===== src/rtl/counter_monitor.sv =====
// Passive sequence checker for a free-running counter bus: locks onto an
// incrementing sequence, then flags and counts every sample that breaks it.
`timescale 1ns/1ps

// state     | meaning
// ----------+------------------------------------------------------------
// S_IDLE    | no sample seen since reset; next valid sample seeds expected
// S_ACQUIRE | counting consecutive correct increments toward lock
// S_LOCKED  | every valid sample is checked; a miss drops back to acquire
module counter_monitor #(
    parameter int WIDTH    = 8,
    parameter int LOCK_CNT = 4,
    parameter int ERR_W    = 8,
    parameter int WRAP_W   = 16
) (
    input  logic              clk_i,
    input  logic              reset_ni,
    input  logic [WIDTH-1:0]  value_i,
    input  logic              valid_i,
    input  logic              clear_i,
    output logic              locked_o,
    output logic              mismatch_o,
    output logic              error_o,
    output logic [ERR_W-1:0]  err_count_o,
    output logic [WRAP_W-1:0] wrap_count_o,
    output logic [WIDTH-1:0]  expected_o
);

    localparam int GOOD_W = $clog2(LOCK_CNT + 1);
    localparam logic [GOOD_W-1:0] GOOD_LOCK = GOOD_W'(LOCK_CNT);

    typedef enum logic [1:0] {
        S_IDLE    = 2'd0,
        S_ACQUIRE = 2'd1,
        S_LOCKED  = 2'd2
    } state_t;

    state_t            r_state;
    state_t            w_state_nxt;
    logic [WIDTH-1:0]  r_expected;
    logic [WIDTH-1:0]  w_expected_nxt;
    logic [GOOD_W-1:0] r_good;
    logic [GOOD_W-1:0] w_good_nxt;
    logic              r_mismatch;
    logic              r_error;
    logic [ERR_W-1:0]  r_err_count;
    logic [WRAP_W-1:0] r_wrap_count;

    logic [WIDTH-1:0]  w_value_inc;
    logic [GOOD_W-1:0] w_good_inc;
    logic              w_match;
    logic              w_mismatch;
    logic              w_wrap;
    logic              w_error_nxt;
    logic [ERR_W-1:0]  w_err_base;
    logic [ERR_W-1:0]  w_err_nxt;
    logic [WRAP_W-1:0] w_wrap_base;
    logic [WRAP_W-1:0] w_wrap_nxt;

    // Truncation to WIDTH makes all-ones -> 0 a legal increment.
    assign w_value_inc = value_i + 1'b1;
    assign w_good_inc  = r_good + 1'b1;
    assign w_match     = (value_i == r_expected);

    always_comb begin
        w_state_nxt    = r_state;
        w_expected_nxt = r_expected;
        w_good_nxt     = r_good;
        w_mismatch     = 1'b0;
        w_wrap         = 1'b0;
        if (valid_i) begin
            w_expected_nxt = w_value_inc;
            case (r_state)
                S_IDLE: begin
                    w_good_nxt  = '0;
                    w_state_nxt = S_ACQUIRE;
                end
                S_ACQUIRE: begin
                    if (w_match) begin
                        w_good_nxt = w_good_inc;
                        if (w_good_inc == GOOD_LOCK) begin
                            w_state_nxt = S_LOCKED;
                        end
                    end else begin
                        w_good_nxt = '0;
                    end
                end
                S_LOCKED: begin
                    if (w_match) begin
                        w_wrap = (value_i == '0);
                    end else begin
                        w_mismatch  = 1'b1;
                        w_good_nxt  = '0;
                        w_state_nxt = S_ACQUIRE;
                    end
                end
                default: begin
                    w_good_nxt  = '0;
                    w_state_nxt = S_IDLE;
                end
            endcase
        end
    end

    // A clear zeroes the base first so a coincident event still counts as one.
    always_comb begin
        w_err_base  = clear_i ? '0 : r_err_count;
        w_wrap_base = clear_i ? '0 : r_wrap_count;
        w_err_nxt   = w_err_base;
        w_wrap_nxt  = w_wrap_base;
        w_error_nxt = clear_i ? 1'b0 : r_error;
        if (w_mismatch) begin
            w_error_nxt = 1'b1;
            if (w_err_base != '1) begin
                w_err_nxt = w_err_base + 1'b1;
            end
        end
        if (w_wrap && (w_wrap_base != '1)) begin
            w_wrap_nxt = w_wrap_base + 1'b1;
        end
    end

    always_ff @(posedge clk_i) begin
        if (!reset_ni) begin
            r_state      <= S_IDLE;
            r_expected   <= '0;
            r_good       <= '0;
            r_mismatch   <= 1'b0;
            r_error      <= 1'b0;
            r_err_count  <= '0;
            r_wrap_count <= '0;
        end else begin
            r_state      <= w_state_nxt;
            r_expected   <= w_expected_nxt;
            r_good       <= w_good_nxt;
            r_mismatch   <= w_mismatch;
            r_error      <= w_error_nxt;
            r_err_count  <= w_err_nxt;
            r_wrap_count <= w_wrap_nxt;
        end
    end

    assign locked_o     = (r_state == S_LOCKED);
    assign mismatch_o   = r_mismatch;
    assign error_o      = r_error;
    assign err_count_o  = r_err_count;
    assign wrap_count_o = r_wrap_count;
    assign expected_o   = r_expected;

endmodule

===== config.mk =====
export PLATFORM = ihp-sg13g2
export DESIGN_NAME = counter_monitor
export DESIGN_NICKNAME = d
export VERILOG_FILES = /design/src/rtl/counter_monitor.sv
export SDC_FILE = /design/constraint.sdc
export NUM_CORES = 1
export LEC_CHECK = 0
export BUFFER_PORTS_ARGS = -buffer_cell sg13g2_buf_2
export CORE_AREA = 20 20 105 108
export CTS_CLUSTER_SIZE = 7
export DETAILED_ROUTE_END_ITERATION = 12
export DIE_AREA = 0 0 125 128
export MAX_ROUTING_LAYER = Metal4
export PLACE_DENSITY = 0.94
export SYNTH_ARGS = -nofsm -noshare
export SYNTH_HDL_FRONTEND = slang
export SYNTH_SLANG_ARGS = --single-unit

===== constraint.sdc =====
create_clock -name clk_i -period 2.85 [get_ports clk_i]
set_clock_uncertainty 0.1 [all_clocks]
set_input_delay 0.285 -clock clk_i [delete_from_list [all_inputs] [get_ports clk_i]]
set_output_delay 0.285 -clock clk_i [all_outputs]
set_load 0.02 [all_outputs]

=== Yosys cells after proc, flatten, opt, wreduce, memory -nomap -nowiden ===
Index checks and enable logic that the tools add are counted.

* Flip-flop bits (word level): 39

* Equal/unequal tests: 9
* Add/subtract/negate cells: 4
* Multiplexer cells: 20
* Reductions and logical operators: 6

{| class="wikitable"
|+ Operator list
! operator !! number
|-
| $mux 16 || 2
|-
| $mux 8 || 3
|-
| $add 16x1->16 const B || 1
|-
| $add 8x1->8 const B || 2
|-
| $ne 16x16->1 const B || 1
|-
| $eq 8x8->1 || 1
|-
| $logic_not 8->1 || 1
|-
| $mux 1 || 8
|-
| $ne 8x8->1 const B || 1
|-
| $mux 2 || 3
|-
| $mux 3 || 2
|-
| $ne 2x2->1 const B || 3
|-
| $pmux 2 s3 || 1
|-
| $pmux 3 s2 || 1
|-
| $reduce_and 4->1 || 1
|-
| $add 3x1->3 const B || 1
|-
| $eq 3x3->1 const B || 1
|-
| $eq 2x1->1 const B || 1
|-
| $eq 2x2->1 const B || 1
|-
| $logic_not 2->1 || 1
|-
| $reduce_and 2->1 || 1
|-
| $reduce_bool 2->1 || 1
|-
| $logic_and 1x1->1 || 1
|}

=== Depth between registers and ports, before layout ===
Gate-level depths: netlist of the first run.

* Depth in word-level cells: 6
* Depth in mapped cells: 8
* Gate-level depth less buffers: 5

=== Least setup slack after synthesis of the first run ===
No wires, ideal clock.

* Path kind: register to register
* Start: register r_wrap_count[2], in the netlist wrap_count_o[2]
* End: register r_wrap_count[14], in the netlist wrap_count_o[14]
* Setup time: 0.118 ns
* Path slack: 1.299 ns
* Buffers on the path: 0
* Arrival: 1.333 ns
* Stages on the path, launching flop included: 6
* Cells stage by stage: dfrbpq_1 and4_2 nand4_1 nor4_2 nand4_1 mux2_1

* Cells in the longest elaborated chain, start to end: 4

{| class="wikitable"
|+ Ends and longest elaborated chain
! element !! line !! text
|-
| start, declared || 47 || <nowiki>logic [WRAP_W-1:0] r_wrap_count;</nowiki>
|-
| start signal, assigned || 139 || <nowiki>r_wrap_count <= w_wrap_nxt;</nowiki>
|-
| $mux 16 * || 108 || <nowiki>w_wrap_base = clear_i ? '0 : r_wrap_count;</nowiki>
|-
| parallel branches: the longest is 2 deep, another holds $add 16x1->16 || n/a ||
|-
| $mux 16 * || 118 || <nowiki>if (w_wrap && (w_wrap_base != '1)) begin</nowiki>
|}

Every way passes the cells marked *.
A chain may end at the register's enable or synchronous reset.

=== Final worst setup path of the first run ===
* Start: register r_wrap_count[0], in the netlist wrap_count_o[0]
* End: register r_wrap_count[14], in the netlist wrap_count_o[14]

The elaborated chain is that of the path after synthesis.

==> results of run 1 <==
report_power, final:
part	internal [mW]	total (mW)	switching (mW)
sequential	0.748	0.753	0.00520
combinational	0.0242	0.0706	0.0464
clock	0.117	0.238	0.121
total	0.889	1.06	0.172
logic make-up after synthesis:
| family | after synthesis | share of synthesized area (%) |
|---|---|---|
| AND/OR/NAND/NOR | 136 | 30.95 |
| AO/OA/AOI/OAI | 56 | 12.93 |
| flip-flops | 39 | 45.39 |
| buffers and inverters | 20 | 3.233 |
| XOR/XNOR | 15 | 5.172 |
| multiplexers | 5 | 2.155 |
| other | 1 | 0.1724 |
layer usage:
layer | share of wire [%] | track usage [%]
Metal2 | 58 | 21.89
Metal3 | 39 | 10.18
Metal4 | 3.0 | 0
Metal5 | 0 | -
final cells by class:
type	count	share of cell area (%)
clock buffer	9	2.593
inverter	9	0.9723
sequential	39	37.92
multi-input combinational	212	42.78
clock inverter	1	0.1080
timing repair buffer	58	10.01
tie	39	5.618
Yosys cell counts (all sizes together):
| cell type | instances |
|---|---|
| nor4 | 2 |
| and2 | 20 |
| a221oi | 2 |
| or3 | 8 |
| xor2 | 5 |
| a21oi | 26 |
| nor2 | 21 |
| nand2b | 2 |
| nand3b | 1 |
| and4 | 5 |
| o21ai | 21 |
| tiehi | 1 |
| inv | 9 |
| nand3 | 17 |
| nor3 | 11 |
| dfrbpq | 39 |
| and3 | 5 |
| xnor2 | 10 |
| nor2b | 8 |
| nand2 | 20 |
| nand4 | 11 |
| or4 | 4 |
| mux2 | 5 |
| buf | 11 |
| or2 | 1 |
| a21o | 7 |
worst max path at each step:
stage	start	cells past startpoint	endpoint	slack (ns)
after floorplan	wrap_count_o[2]	5	wrap_count_o[14]	1.30
after global placement	value_i[4]	7	wrap_count_o[14]	1.19
after detailed placement	value_i[4]	7	wrap_count_o[14]	1.12
after CTS	wrap_count_o[0]	6	wrap_count_o[14]	1.20
after global routing	wrap_count_o[2]	6	wrap_count_o[14]	1.12
final	wrap_count_o[0]	6	wrap_count_o[14]	1.18
flip-flops by register name, indices dropped and copies added, names as in the netlist:
register	cells
mismatch_o	1
error_o	1
wrap_count_o	16
r_good	3
err_count_o	8
r_state	2
expected_o	8
worst reg2reg max path: cells and delay by family (launching register included):
kind | cells | stage delay (ns)
multiplexers | 1 | 0.16
AND/OR/NAND/NOR | 4 | 0.87
flip-flops | 1 | 0.23
buffers and inverters | 1 | 0.19
metrics by stage:
stage	worst slack (ns)	total power, mW
floorplan	1.299	0.8043
global placement	1.186	0.8278
detailed placement	1.125	0.8305
CTS	1.196	1.067
global route	1.120	1.098
finish	1.184	1.062
==> load_flow_metrics.sql, run 1 <==
INSERT INTO impl_metrics (metric_group, metric, value, unit) VALUES
('grt', 'via_count_of_the_first_global_routing_pass', '2196', ''),
('cts', 'ctsRootBufferMaster', 'buf_4', ''),
('grt', 'grt_first_pass_wirelength', '13690', 'um'),
('setup_path', 'worst_r2r_start', 'wrap_count_o[0]', ''),
('cts', 'cts_buffers', '9', ''),
('routing', 'route.metal3.wl', '3262', 'um'),
('setup_path', 'critPathBufInv', '1', ''),
('cts', 'hold_buffers', '0', ''),
('layout', 'register_area', '0.001911', 'sq mm'),
('setup_path', 'reg2reg_depth', '6', ''),
('setup_path', 'critPathRequiredTime', '2.86', 'ns'),
('cts', 'clock-sinks', '39', ''),
('routing', 'detail_route.wl_per_cell', '23.03', 'um'),
('setup_path', 'cells_along_the_critical_path', 'and4_2, nand4_1, nor4_2, buf_1, nand4_1, mux2_1', ''),
('min_path', 'holdCritPathClass', 'in -> reg', ''),
('min_path', 'whs_path_depth', '3', ''),
('setup_path', 'worst_r2r_endpoint', 'wrap_count_o[14]', ''),
('routing', 'vias_per_cell', '6.005', ''),
('yosys', 'yosys_register_bits', '39', ''),
('die', 'die_area', '0.01600', 'sq mm'),
('yosys', 'synth_seq_area_share', '45.39', '%'),
('layout', 'multi_input_comb_area', '0.002156', 'sq mm'),
('routing', 'drtPass1Iterations', '4', ''),
('setup_path', 'worst_setup_path_start_kind', 'flip-flop', ''),
('yosys', 'synth_area_leaders', 'dfrbpq_1 45%, a21oi_1 5.6%, o21ai_1 4.5%', ''),
('setup_path', 'critPathSlowestCell', 'nand4_1', ''),
('routing', 'num_vias', '2204', ''),
('pwr', 'vdd_ir_drop_max', '1.859', 'mV'),
('cts', 'cts_max_level', '3', ''),
('setup_path', 'cp_max_fo', '8', ''),
('cts', 'cts-resized-gates', '0', ''),
('flow_run', 'max_cap_viol_count', '0', ''),
('timing', 'timing.setup.tns', '0', 'ns'),
('timing', 'worst_pin_slew', '0.3521', 'ns'),
('layout', 'layout-area-overhead-vs-synth', '19.70', '%'),
('timing', 'maxSlewHeadroom', '85.96', '%'),
('grt', 'global_route.overflow_total', '0', ''),
('cts', 'clkLatencyLatePin', '0.22', 'ns'),
('routing', 'antenna_left', '0', ''),
('routing', 'metal4WireLength', '252', 'um'),
('cts', 'cts-root-to-sink-buffers', '2', ''),
('routing', 'drt_iter0_drc', '102', ''),
('routing', 'route.layer.metal2.wl', '4937', 'um'),
('yosys', 'syn-instance-count', '272', ''),
('die', 'pin_count', '47', ''),
('timing', 'grt_setup_unrepaired', 'no', ''),
('layout', 'finish.instance_area', '0.005039', 'sq mm'),
('timing', 'period_minus_slack', '1.666', 'ns'),
('yosys', 'synthesis.area', '0.004209', 'sq mm'),
('timing', 'holdWs', '0.1865', 'ns'),
('run_status', 'status', 'finished clean', ''),
('timing', 'drv_slew', '0', ''),
('cts', 'tritoncts', 'built', ''),
('timing', 'finalHoldViolations', '0', ''),
('yosys', 'synth_cell_type_count', '30', ''),
('setup_path', 'critPathCaptureType', 'flip-flop', ''),
('cts', 'post_cts.repair.setup_buffers', '0', ''),
('setup_path', 'cpPeakStageDelay', '0.28', 'ns'),
('die', 'core', '0.007025', 'sq mm'),
('layout', 'layout_commonest_cell', 'buf_2', ''),
('min_path', 'timing.hold.worst_endpoint', 'err_count_o[6]', ''),
('die', 'well_tap_count', '0', ''),
('timing', 'fmax', '600.2', 'MHz'),
('timing', 'drv_fanout', '0', ''),
('timing', 'share_of_the_clock_period_used_by_the_worst_path', '58.46', '%'),
('setup_path', 'r2r_slack', '1.18', 'ns'),
('grt', 'grtUsageTotal', '10.63', '%'),
('die', 'number_of_core_rows', '22', ''),
('setup_path', 'timing.critical_path.max_delay_family', 'simple AND/OR/NAND/NOR gates', ''),
('routing', 'total_routed_wirelength', '8453', 'um'),
('grt', 'grt_start_max_net_pins', '9', '');
(Power assumes the default switching activity.)
==> inputs of run 2 (changes only) <==
Settings changed: CORE_AREA 20 20 105 108 to 20 20 112 115, DIE_AREA 0 0 125 128 to 0 0 132 135, PLACE_DENSITY 0.94 to 0.86.
Clock period 2.85 ns to 1.4 ns, I/O delays scaled along.
==> load_flow_metrics.sql, run 2 (synthesis gave the netlist of run 1 again) <==
INSERT INTO impl_metrics (metric_group, metric, value, unit) VALUES
('pwr', 'pwr-share-clk', '24.8', '%'),
('routing', 'drtPass1Iterations', '4', ''),
('die', 'die_area', '0.01782', 'sq mm'),
('die', 'well_tap_count', '0', ''),
('place', 'gpl.final_weighted_congestion', '0.6905', ''),
('pwr', 'vdd_ir_drop_max', '3.789', 'mV'),
('pwr', 'p_int', '1.866', 'mW'),
('setup_path', 'r2r_slack', '0.004', 'ns'),
('routing', 'total_routed_wirelength', '9013', 'um'),
('cts', 'cts-root-to-sink-buffers', '2', ''),
('grt', 'global_route.overflow_total', '0', ''),
('layout', 'most-common-layout-cells', '55 x buf_2, 39 x tiehi, 36 x buf_1', ''),
('setup_path', 'crit_end', 'wrap_count_o[9]', ''),
('setup_path', 'reg2reg_depth', '6', ''),
('setup_path', 'cp_max_fo', '6', ''),
('pwr', 'power.combinational.fraction', '6.7', '%'),
('setup_path', 'timing.critical_path.arrival', '1.40', 'ns'),
('pwr', 'p_sw_share', '16.79', '%'),
('timing', 'share_of_the_clock_period_used_by_the_worst_path', '99.74', '%'),
('place', 'dpl.hpwl', '7063', 'um'),
('timing', 'period_minus_slack', '1.396', 'ns'),
('setup_path', 'worst_setup_path_start_kind', 'flip-flop', ''),
('timing', 'maxSlewHeadroom', '87.98', '%'),
('cts', 'cts_max_level', '3', ''),
('layout', 'finish.instance_area', '0.005360', 'sq mm'),
('grt', 'grt_first_pass_wirelength', '13800', 'um'),
('cts', 'tritoncts', 'built', ''),
('timing', 'final-setup-viol-count', '0', ''),
('place', 'place.port_buffers', '46', ''),
('setup_path', 'critPathSlowestCell', 'or4_1', ''),
('grt', 'grt_start_max_net_pins', '9', ''),
('cts', 'clock-sinks', '39', ''),
('setup_path', 'worst_r2r_endpoint', 'wrap_count_o[9]', ''),
('setup_path', 'worst_r2r_start', 'wrap_count_o[3]', ''),
('setup_path', 'critPathRequiredTime', '1.40', 'ns'),
('setup_path', 'setup.worst_path.start', 'wrap_count_o[3]', ''),
('layout', 'layout-area-overhead-vs-synth', '27.33', '%'),
('setup_path', 'critPathCaptureType', 'flip-flop', ''),
('timing', 'grt_setup_unrepaired', 'yes', ''),
('min_path', 'holdCritPathClass', 'in -> reg', ''),
('timing', 'drv_fanout', '0', ''),
('routing', 'num_vias', '2276', ''),
('flow_run', 'max_cap_viol_count', '0', ''),
('pwr', 'switching_power', '0.3766', 'mW'),
('die', 'floorplan.initialDensity', '50.61', '%'),
('pwr', 'power', '2.243', 'mW'),
('pwr', 'leakage', '207.9', 'nW'),
('cts', 'cts.clk_slew.worst_paths', '0.04', 'ns'),
('timing', 'holdWs', '0.03773', 'ns'),
('pwr', 'p_seq_share', '68.5', '%'),
('die', 'pin_count', '47', ''),
('timing', 'fmax', '716.2', 'MHz'),
('timing', 'drv_slew', '0', ''),
('cts', 'hold_buffers', '0', ''),
('die', 'number_of_core_rows', '24', ''),
('run_status', 'status', 'finished clean', ''),
('routing', 'detail_route.wl_per_cell', '22.42', 'um'),
('routing', 'route.metal3.wl', '3847', 'um'),
('setup_path', 'crit_path_kind', 'reg -> reg', ''),
('timing', 'worst_pin_slew', '0.3013', 'ns'),
('layout', 'fin_util', '64.44', '%'),
('layout', 'flip_flop_count_of_the_largest_register_all_copies_and_words_added', '16', ''),
('pwr', 'power-per-cell-area', '418.5', 'mW/mm^2'),
('die', 'core', '0.008317', 'sq mm'),
('cts', 'clkLatencyLatePin', '0.23', 'ns'),
('routing', 'final_routed_drc_violation_total', '0', ''),
('layout', 'layout_commonest_cell', 'buf_2', ''),
('grt', 'antenna_found_initial', '0', ''),
('routing', 'antenna_left', '0', ''),
('timing', 'finalHoldViolations', '0', ''),
('cts', 'ctsRootBufferMaster', 'buf_4', ''),
('setup_path', 'cells_along_the_critical_path', 'and4_2, nand4_1, buf_2, or4_1, or3_1, a21oi_1', ''),
('grt', 'grtUsageTotal', '9.776', '%'),
('routing', 'route.layer.metal2.wl', '4876', 'um'),
('layout', 'layout-drive-gt1-share', '20.15', '%'),
('die', 'dieHeight', '135', 'um'),
('routing', 'drt_iter0_drc', '152', ''),
('layout', 'finish.net_count', '409', ''),
('die', 'die_w', '132', 'um'),
('grt', 'via_count_of_the_first_global_routing_pass', '2204', ''),
('routing', 'vias_per_cell', '5.662', ''),
('routing', 'metal4WireLength', '289', 'um'),
('cts', 'cts_buffers', '9', ''),
('layout', 'diodes', '0', ''),
('setup_path', 'cpPeakStageDelay', '0.30', 'ns'),
('place', 'postPlaceCellArea', '0.005066', 'sq mm');
run 2: changes by cell type in the layout (fill, tap and decap cells not counted), moves of 9 or more:
cell / before / now
buf_2: 46 / 55
buf_1: 12 / 36
dfrbpq_1: 39 / 29
dfrbpq_2: 0 / 10
run 2: what timing repair did:
item                                    in CTS  in global routing
setup buffers                                4                  5
endpoints found under the setup margin       9                 20
pin swaps                                    5                 21
gates resized for setup                      2                 12
run 2: power groups by stage:
stage	clock network, mW	logic (mW)	registers, mW
after floorplan	0	0.0791	1.56
after global placement	0	0.139	1.55
after detailed placement	0	0.144	1.55
after CTS	0.571	0.145	1.53
after global routing	0.621	0.165	1.54
final	0.557	0.150	1.54
run 2: stage by stage:
stage / setup TNS, ns / instances / setup WS, ns
after CTS: 0 / 397 / 0.004227
after global routing: -0.2892 / 402 / -0.05090
final: 0 / 402 / 0.003698
after detailed placement: -0.2224 / 377 / -0.06894
after global placement: 0 / 377 / 0.003401
after floorplan: -0.05514 / 310 / -0.05514
run 2: how the worst min path moves through the flow:
stage,from,to,slack [ns],cells after the start
CTS,reset_ni,err_count_o[6],0.02,3
floorplan,r_good[1],r_good[1],0.16,2
global placement,r_good[1],r_good[1],0.18,2
detailed placement,r_good[1],r_good[1],0.19,2
finish,reset_ni,err_count_o[6],0.04,3
global route,reset_ni,err_count_o[6],0.02,3
run 2: cell type report:
class | count | area [sq um]
flip-flops and latches | 39 | 1929
inverters | 9 | 48.99
multi-input cells | 212 | 2165
repair buffers | 87 | 754.8
clock inverters | 1 | 5.443
fillers | 448 | 2957
clock buffers | 15 | 174.2
tie cells | 39 | 283.0
run 2: per-layer routing:
metal	GRT usage, %	up-vias	part of all wire (%)
Metal1	-	1210	-
Metal2	18.64	997	54
Metal3	10.44	69	43
Metal4	0	0	3.2
Metal5	-	-	0
run 2: worst max-delay path, delay by kind of cell, from the launching register on:
family	cells	cell delay, ns
buffers and inverters	1	0.12
AND/OR/NAND/NOR	4	0.79
AO/OA/AOI/OAI	1	0.07
flip-flops	1	0.19
